### src/rtl/regfile_pkg.sv
`default_nettype none
// ============================================================================
//  Module      : regfile_pkg
//  Description : Shared widths and types for the 16-bit datapath register file.
//  Revision    : 1.0 - initial release
// ============================================================================
package regfile_pkg;

    localparam int DEFAULT_DATA_W = 16;
    localparam int DEFAULT_ADDR_W = 4;
    localparam int NUM_REGS       = 2 ** DEFAULT_ADDR_W;

    typedef logic [DEFAULT_DATA_W-1:0] data_t;
    typedef logic [DEFAULT_ADDR_W-1:0] addr_t;

endpackage : regfile_pkg
`default_nettype wire

### src/rtl/reg_file_rd_port.sv
`default_nettype none
// ============================================================================
//  Module      : reg_file_rd_port
//  Description : Combinational read port: storage mux plus optional forwarding
//                of the in-flight write data.
//  Revision    : 1.0 - initial release
// ============================================================================
module reg_file_rd_port
    import regfile_pkg::*;
#(
    parameter int DATA_W = regfile_pkg::DEFAULT_DATA_W,
    parameter int ADDR_W = regfile_pkg::DEFAULT_ADDR_W,
    parameter int BYPASS = 0
) (
    input  logic [ADDR_W-1:0] i_rd_addr,
    input  logic [ADDR_W-1:0] i_wr_addr,
    input  logic [DATA_W-1:0] i_wr_data,
    input  logic              i_wr_en,
    input  logic              i_rst_n,
    input  logic [DATA_W-1:0] i_mem [2**ADDR_W],
    output logic [DATA_W-1:0] o_rd_data
);

    logic              w_hit;
    logic [DATA_W-1:0] w_stored;

    // A write held off by reset never lands, so it must not be forwarded either.
    assign w_hit    = i_wr_en && i_rst_n && (i_rd_addr == i_wr_addr);
    assign w_stored = i_mem[i_rd_addr];

    always_comb begin
        o_rd_data = w_stored;
        if ((BYPASS != 0) && w_hit) begin
            o_rd_data = i_wr_data;
        end
    end

endmodule : reg_file_rd_port
`default_nettype wire

### src/rtl/reg_file.sv
`default_nettype none
// ============================================================================
//  Module      : reg_file
//  Description : 2-read / 1-write general-purpose register file; reads are
//                combinational, the write lands on the rising clock edge.
//  Revision    : 1.0 - initial release
// ============================================================================
module reg_file
    import regfile_pkg::*;
#(
    parameter int DATA_W = regfile_pkg::DEFAULT_DATA_W,
    parameter int ADDR_W = regfile_pkg::DEFAULT_ADDR_W,
    parameter int BYPASS = 0
) (
    input  logic              clk,
    input  logic              rst_n,
    output logic [DATA_W-1:0] A,
    output logic [DATA_W-1:0] B,
    input  logic [DATA_W-1:0] C,
    input  logic [ADDR_W-1:0] Aaddr,
    input  logic [ADDR_W-1:0] Baddr,
    input  logic [ADDR_W-1:0] Caddr,
    input  logic              Load
);

    localparam int c_NUM_REGS = 2 ** ADDR_W;

    logic [DATA_W-1:0] r_mem_q [c_NUM_REGS];
    logic [DATA_W-1:0] w_mem_d [c_NUM_REGS];

    always_comb begin
        for (int i = 0; i < c_NUM_REGS; i++) begin
            w_mem_d[i] = r_mem_q[i];
            if (Load && (Caddr == ADDR_W'(i))) begin
                w_mem_d[i] = C;
            end
        end
    end

    // Reset outranks Load, so a write in a reset cycle is dropped.
    always_ff @(posedge clk) begin
        if (!rst_n) begin
            for (int i = 0; i < c_NUM_REGS; i++) begin
                r_mem_q[i] <= '0;
            end
        end else begin
            for (int i = 0; i < c_NUM_REGS; i++) begin
                r_mem_q[i] <= w_mem_d[i];
            end
        end
    end

    reg_file_rd_port #(
        .DATA_W (DATA_W),
        .ADDR_W (ADDR_W),
        .BYPASS (BYPASS)
    ) u_rd_a (
        .i_rd_addr (Aaddr),
        .i_wr_addr (Caddr),
        .i_wr_data (C),
        .i_wr_en   (Load),
        .i_rst_n   (rst_n),
        .i_mem     (r_mem_q),
        .o_rd_data (A)
    );

    reg_file_rd_port #(
        .DATA_W (DATA_W),
        .ADDR_W (ADDR_W),
        .BYPASS (BYPASS)
    ) u_rd_b (
        .i_rd_addr (Baddr),
        .i_wr_addr (Caddr),
        .i_wr_data (C),
        .i_wr_en   (Load),
        .i_rst_n   (rst_n),
        .i_mem     (r_mem_q),
        .o_rd_data (B)
    );

endmodule : reg_file
`default_nettype wire

### config.mk
export PLATFORM = asap7
export DESIGN_NAME = reg_file
export DESIGN_NICKNAME = d
export VERILOG_FILES = /design/src/rtl/regfile_pkg.sv /design/src/rtl/reg_file_rd_port.sv /design/src/rtl/reg_file.sv
export SDC_FILE = /design/constraint.sdc
export NUM_CORES = 1
export LEC_CHECK = 0
export BUFFER_PORTS_ARGS = -buffer_cell BUFx2_ASAP7_75t_R
export CORE_ASPECT_RATIO = 2
export CORE_MARGIN = 1.2
export CORE_UTILIZATION = 35
export CORNER = BC
export DETAILED_ROUTE_END_ITERATION = 16
export HOLD_SLACK_MARGIN = 15.0
export SLEW_MARGIN = 25
export SYNTH_ARGS = -nofsm -noshare
export SYNTH_HDL_FRONTEND = slang
export SYNTH_SLANG_ARGS = --single-unit
### constraint.sdc
# times in ps, capacitances in fF
create_clock -name clk -period 170 [get_ports clk]
set_clock_uncertainty 20 [all_clocks]
set_input_delay 17 -clock clk [delete_from_list [all_inputs] [get_ports clk]]
set_output_delay 17 -clock clk [all_outputs]
set_load 1 [all_outputs]
Yosys cells after proc, flatten, opt, wreduce, memory -nomap -nowiden:

Cells that the tools add are included.

* $lt $le $gt $ge: 2
* equality and inequality tests: 15
* mux-type cells: 6
* bitwise logic cells: 2
* reduce and logical (&&, ||, !) cells: 17

Operators by type and width (count)
* binary-select mux 16 bit (select 4 bit): 2
* two-way mux 16 bit: 4
* == test 4 bit, second input constant: 8
* == test 4 x 3 -> 1 bit, second input constant: 4
* logical AND 1 bit: 16
* greater-or-equal comparator 5 bit, second input constant: 2
* inverter 4 -> 5 bit: 2
* == test 4 x 2 -> 1 bit, second input constant: 2
* == test 4 x 1 -> 1 bit, second input constant: 1
* zero test 4 bit: 1

* register bits: 256
* logic and storage cells: 58

Longest topological paths before layout:

Gate-level depths: netlist of run 1.

* word-level depth: 4
* mapped depth: 7
* depth with buffers taken out: 4

Hierarchy:

A second synthesis of run 1 with hierarchy kept.

* cells, all modules: 2118
* area, all modules: 237.683 um^2

Modules (own cells, without submodules)
* reg_file: times used 1, cells each 1150, area each 148.687 um^2
* reg_file_rd_port: times used 2, cells each 484, area each 44.498 um^2

Worst setup path after synthesis of run 1:

No wires, ideal clock.

* kind: input to output
* from: input port Baddr[1]
* to: output port B[10]
* data arrival time: 131.8 ps
* setup slack: 1.2 ps
* stages: 7
* path buffers: 3
* cell sequence: BUFx6f -> INVx4 -> BUFx6f -> BUFx6f -> OA211x2 -> OA33x2 -> AND2x4

* longest elaborated chain between the ends: 4

RTL lines
* start, declared: RTL line reg_file.sv:21 `input logic [ADDR_W-1:0] Baddr,`
* inverter 4 -> 5 bit (not written as such): RTL line reg_file_rd_port.sv:29 `assign w_stored = i_mem[i_rd_addr];`
* binary-select mux 16 bit (select 4 bit): RTL line reg_file_rd_port.sv:29
* two-way mux 16 bit (not written as such) (2 in series): RTL line reg_file_rd_port.sv:29
* end, declared: RTL line reg_file.sv:18 `output logic [DATA_W-1:0] B,`

Every way passes these cells. The select of a mux whose other input is x is not followed.

Final worst setup path of run 1:

* from: register r_mem_q[145] in the netlist's numbering
* to: output port A[1]

* longest elaborated chain between the ends: 3

RTL lines
* start, declared: RTL line reg_file.sv:28 `logic [DATA_W-1:0] r_mem_q [c_NUM_REGS];`
* start signal, assigned by index: RTL line reg_file.sv:48 `r_mem_q[i] <= w_mem_d[i];`
* binary-select mux 16 bit (select 4 bit): RTL line reg_file_rd_port.sv:29
* two-way mux 16 bit (not written as such) (2 in series): RTL line reg_file_rd_port.sv:29
* end, declared: RTL line reg_file.sv:17 `output logic [DATA_W-1:0] A,`

Every way passes these cells. The select of a mux whose other input is x is not followed.

==> metrics.cfg, run 1 <==
[clock_tree]
clk_pin_slew_ps = 16
htreeDepth = 1
clock_sinks = 256
clock_path_buffers = 3
clk_latency_ps = 64
cts_inserted_buffers = 14
cts_root_buf = BUFx8
cts_tree = built

[worst_setup_path]
r2r-end = r_mem_q[1]$_SDFFE_PN0P_
slowest_delay_ps = 42
path_max_fanout = 2
cp.arrival_ps = 211
path_class = reg2out
worstPathCellList = NAND2x1 -> OA211x2 -> OA33x2 -> AND3x2 -> BUFx2
rrSetupSlack_ps = 34
slowest_stage = DFFHQNx1
crit_required_ps = 133
r2r_cells = 5
worstSetupEndpointType = output port
r2r_start = r_mem_q[1]$_SDFFE_PN0P_
cp-start-kind = flop

[min_path]
holdPathEnd = r_mem_q[107]$_SDFFE_PN0P_
min_path_type = in2reg
holdCritStartpoint = C[11]
holdPathStages = 6

[detailed_routing]
drt_iter0_drc = 484
route.detailed.wl_per_inst_um = 2.72
wl_m4_um = 469
ant_nets = 0
wl_m2_um = 2180
drt_wl_total_um = 6530
first_pass_iters = 4
drc = 0
vias_per_cell = 7.78
highest_layer = M7
m3_length_um = 3670
vias = 18700

[pwr]
power_density_nw_per_um2 = 19300
power.internal_mw = 3.77
peakVddDrop_v = 0.00807
p_switching_mw = 1.37
swShare = 0.267
p_clk_frac = 0.326
combPwrFrac = 0.210
seqPwrFrac = 0.464
leakage_nw = 206
p_total_mw = 5.14

[cells_and_area]
drive_gt1_frac = 0.541
fill_cells = 3096
final_nets = 2163
fin_util = 0.424
final_cells = 2400
largest_register = r_mem_q
final_common_cell = NAND2x1
largest_reg_flops = 256
reg.largest.list = r_mem_q: 256 flops
antenna_cells = 0
final_cell_mix = NAND2x1 (516), OA211x2 (512), BUFx3 (322), DFFHQNx1 (256), BUFx2 (137)
syn_to_final_growth_pct = 20.1

[die]
ioPinCount = 63
num_rows = 131
dieArea_um2 = 765
fp.dieW_um = 20.2
initial_utilization = 0.353
placeableCoreArea_um2 = 626
die_h_um = 37.9

[sta]
fin_crit_sh = 1.46
timing.slew.headroom = 0.769
period_needed_ps = 248
setup_viol = 32
maxSlewViolCount = 0
hold_viol = 0
fin_setup_tns_ps = -2317
rsz0062_at_grt = true
tightest_slew_ps = 73.8
fmax_mhz = 4030
fin_hold_ws_ps = 17.9
setup_ws_ps = -78.0

[synthesis]
synth_area_leader_cell = DFFHQNx1
synth_cell_types = 23
yosysWarnings = 1
syn_inst = 1767
syn_area_um2 = 221
synth.yosys.seq_area_share = 0.338
post_synth.cell_area_avg_um2 = 0.125
synth_top_area_frac = 0.338
synth_nets = 1798
ys_ff_latch = 256
netlist_top_cells_area = DFFHQNx1 (34%), OA211x2 (27%), NAND2x1 (20%)

[global_routing]
grt_max_degree = 50
grt_pass1_wl_um = 9500
overflow = 0
grt.total_usage = 0.0994
grt_pass1_vias = 16400

[placed_design]
place_congestion = 0.606
portBuffers = 62
place_inst = 2259
dp.final_hpwl_um = 4680

[flow_run]
drv_cap = 0

[outcome]
status = finished with violations
violations = negative setup slack

[critical path, delay by kind of cell, from the launching register on]
kind            cells  cell delay, ps
flops               1              42
compound gates      2              60
buf+inv             1              14
simple gates        2              26
[synth_stat cells]
cell      instances
BUFx4f           15
BUFx2            95
INVx4             2
AND4x1            8
INVx1           130
OR3x2             3
NAND3x1           1
AND3x2           16
OR5x1             6
OR3x1            65
OA33x2           32
BUFx3            50
INVx3             1
NAND2x2           2
OR2x2             5
AND2x4            8
BUFx6f           26
OR4x2             5
OA211x2         512
BUFx12f           8
NAND2x1         516
INVx2             5
DFFHQNx1        256
[repair_timing]
item,4_1_cts,5_1_grt
gates cloned,0,0
pin swaps,88,44
setup buffers,14,3
hold buffers,102,0
endpoints found under the hold margin,256,0
resized for setup,28,7
setup endpoints to repair,32,32
[stage by stage]
stage          area, um2  setup WS (ps)
2_1_floorplan        221           1.19
3_3_place_gp         251          -45.8
3_5_place_dp         251          -46.3
4_1_cts              265          -81.5
5_1_grt              266          -84.6
6_report             266          -78.0
[worst max-delay path by stage]
| stage | from | to | slack [ps] | cells after the start |
|---|---|---|---|---|
| 6_report | r_mem_q[145]$_SDFFE_PN0P_ | A[1] | -78 | 5 |
| 5_1_grt | r_mem_q[148]$_SDFFE_PN0P_ | A[4] | -85 | 5 |
| 4_1_cts | r_mem_q[148]$_SDFFE_PN0P_ | A[4] | -82 | 5 |
| 3_5_place_dp | Baddr[0] | B[10] | -46 | 8 |
| 3_3_place_gp | Baddr[0] | B[6] | -46 | 8 |
| 2_1_floorplan | Baddr[1] | B[10] | 1 | 7 |
[cell families (layout without fill, tap and decap cells)]
kind of cell,Yosys count,after routing,synth area share
buffers and inverters,332,703,0.114
AND/OR/NAND/NOR,635,635,0.257
AO/OA/AOI/OAI,544,544,0.291
flip-flops,256,256,0.338
[metal layers]
layer  vias up  GRT usage
M4         116     0.0101
M3        1098      0.239
M1        6984          -
M6           6          0
M7           -   0.000867
M5           6     0.0233
M2       10500      0.201
[power by group through the flow]
stage	Clock, mW	Sequential, mW	Combinational (mW)
after global placement	0	2.46	0.993
final	1.67	2.38	1.08
after floorplan	0	2.47	0.715
after detailed placement	0	2.46	1.00
after CTS	1.68	2.39	1.07
after global routing	1.74	2.39	1.12
[final cells by class]
| cell class | instances | area (um2) | area share |
|---|---|---|---|
| clock buffer | 22 | 5.34 | 0.0201 |
| sequential | 256 | 74.6 | 0.281 |
| inverter | 138 | 6.23 | 0.0234 |
| multi-input combinational | 1179 | 121 | 0.457 |
| tap | 262 | 7.64 | 0.0288 |
| timing repair buffer | 543 | 50.5 | 0.190 |
Note: power is estimated with default switching activity, not from simulation.
==> run 2, diff against run 1 <==
CORE_MARGIN = 2   (was 1.2)
==> run 2 against run 1 <==
Compared with the run above:
- global-route usage shrank 1.1 points
- core utilization grew 0.12 points
- critical endpoint is now A[4]
- flip-flop and latch count is the same
- cell area grew 0.29%
- largest cell class unchanged
- sequential share of layout area shrank 0.082 points
- non-clock buffer count shrank 17
- largest power group unchanged
- the flow still finishes with violations (negative setup slack)
==> metrics.cfg, run 2 (same netlist as run 1, synthesis figures left out) <==
[outcome]
status = finished with violations
violations = negative setup slack

[detailed_routing]
vias = 18700  ; +0.24%
drt_wl_total_um = 6630  ; +1.5%
drc = 0  ; unchanged
first_pass_iters = 5  ; +1
route.detailed.wl_per_inst_um = 2.78  ; +2.2%
vias_per_cell = 7.85  ; +0.91%
drt_iter0_drc = 596  ; +23%
ant_nets = 0  ; unchanged

[worst_setup_path]
rrSetupSlack_ps = 32  ; -2 ps
path_class = reg2out
path_max_fanout = 2  ; unchanged
cp-start-kind = flop
r2r_start = r_mem_q[221]$_SDFFE_PN0P_
crit_start = r_mem_q[132]$_SDFFE_PN0P_
endpoint = A[4]
r2r_cells = 5  ; unchanged
crit_required_ps = 133  ; about the same
worstSetupEndpointType = output port
cp.arrival_ps = 214  ; +3 ps
r2r-end = r_mem_q[221]$_SDFFE_PN0P_

[clock_tree]
cts_root_buf = BUFx8
cts_inserted_buffers = 14  ; unchanged
clk_pin_slew_ps = 19  ; +3 ps
clock_sinks = 256  ; unchanged
clk_latency_ps = 62  ; -2 ps
clock_path_buffers = 3  ; unchanged
cts_tree = built
htreeDepth = 1  ; unchanged

[cells_and_area]
fin_util = 0.425  ; +0.00123
fill_cells = 3107  ; +0.36%
final_common_cell = NAND2x1
regArea_um2 = 74.6  ; unchanged
final_cells = 2384  ; -0.67%
largest_register = r_mem_q
final_cell_mix = NAND2x1 (515), OA211x2 (512), BUFx3 (294), DFFHQNx1 (256), BUFx2 (139)
final_design_area_no_fill_um2 = 266  ; +0.29%
drive_gt1_frac = 0.538  ; -0.00299
syn_to_final_growth_pct = 20.5
antenna_cells = 0  ; unchanged
largest_reg_flops = 256  ; unchanged
multi_input_area_um2 = 122  ; +0.22%
final_nets = 2146  ; -0.79%
reg.largest.list = r_mem_q: 256 flops

[flow_run]
drv_cap = 0  ; unchanged

[placed_design]
place_congestion = 0.603  ; -0.58%
placed_cell_area_um2 = 248  ; -0.95%
place_inst = 2225  ; -1.5%
dp.final_hpwl_um = 4730  ; +1.1%
place_ws_ps = -50.6  ; -4.29 ps
portBuffers = 62  ; unchanged

[global_routing]
grt_pass1_wl_um = 9640  ; +1.4%
overflow = 0  ; unchanged
grt.total_usage = 0.0887  ; -0.0107
grt_pass1_vias = 16600  ; +1.6%
grt_max_degree = 79  ; +58%

[sta]
maxSlewViolCount = 0  ; unchanged
setup_viol = 48  ; +50%
timing.slew.headroom = 0.585  ; -0.184
rsz0062_at_grt = true
tightest_slew_ps = 133  ; +59.0 ps
fin_hold_ws_ps = 16.1  ; -1.77 ps
fmax_mhz = 3980  ; -1.3%
hold_viol = 0  ; unchanged
period_needed_ps = 251  ; +3.23 ps
setup_ws_ps = -81.3  ; -3.23 ps
fin_crit_sh = 1.48  ; +0.0190

[die]
initial_utilization = 0.353  ; unchanged
ioPinCount = 63  ; unchanged
placeableCoreArea_um2 = 626  ; unchanged
fp.dieW_um = 21.8  ; +7.9%
dieArea_um2 = 861  ; +12%
die_h_um = 39.5  ; +4.2%
num_rows = 131  ; unchanged

[pwr]
leakage_nw = 206  ; -0.22%
power_density_nw_per_um2 = 20200  ; +4.4%
peakVddDrop_v = 0.00941  ; +17%

[min_path]
min_path_type = in2reg

==> run 2: how the worst min path moves through the flow <==
stage / depth (start not counted) / slack (ps) / to / from
2_1_floorplan: 1 / 8 / r_mem_q[0]$_SDFFE_PN0P_ / C[0]
3_3_place_gp: 2 / 32 / r_mem_q[245]$_SDFFE_PN0P_ / rst_n
3_5_place_dp: 2 / 32 / r_mem_q[245]$_SDFFE_PN0P_ / rst_n
4_1_cts: 6 / 15 / r_mem_q[43]$_SDFFE_PN0P_ / C[11]
5_1_grt: 6 / 15 / r_mem_q[101]$_SDFFE_PN0P_ / C[5]
6_report: 6 / 16 / r_mem_q[80]$_SDFFE_PN0P_ / C[0]
==> run 2: cell type report <==
type / count / share of cell area
multi-input combinational: 1179 / 0.456
timing repair buffer: 526 / 0.187
clock inverter: 3 / 0.00235
clock buffer: 20 / 0.0225
tap: 262 / 0.0287
sequential: 256 / 0.280
inverter: 138 / 0.0234
==> run 2: routing by layer <==
layer	GRT usage	vias up	routed length, um
M3	0.211	1179	3690
M5	0.0259	10	271
M7	0.00411	-	28
M6	0.000354	8	2
M4	0.0105	168	482
M2	0.173	10400	2150
M1	-	6951	-
==> run 2: per-stage QoR <==
step / power [mW] / setup TNS, ps
floorplan: 3.18 / 0
global placement: 3.46 / -3791
detailed placement: 3.46 / -3984
CTS: 5.39 / -2424
global route: 5.48 / -2535
finish: 5.38 / -2330
==> run 2: repair_timing <==
item,CTS,global route
setup buffers,28,3
hold buffers,107,1
setup endpoints to repair,32,33
resized for setup,38,3
pin swaps,115,26
hold endpoints to repair,256,1
==> run 2: where the power goes <==
part | leakage, nW | internal (mW) | switching (mW)
clock network | 6.43 | 1.03 | 0.881
logic | 157 | 0.575 | 0.514
registers | 42.1 | 2.34 | 0.0444
==> run 2: critical path: stages, from the launching register on <==
cell and delay (ps):
DFFHQNx1 43, NAND2x1 8, OA211x2 26, OA33x2 31, AND3x2 19, BUFx2 17
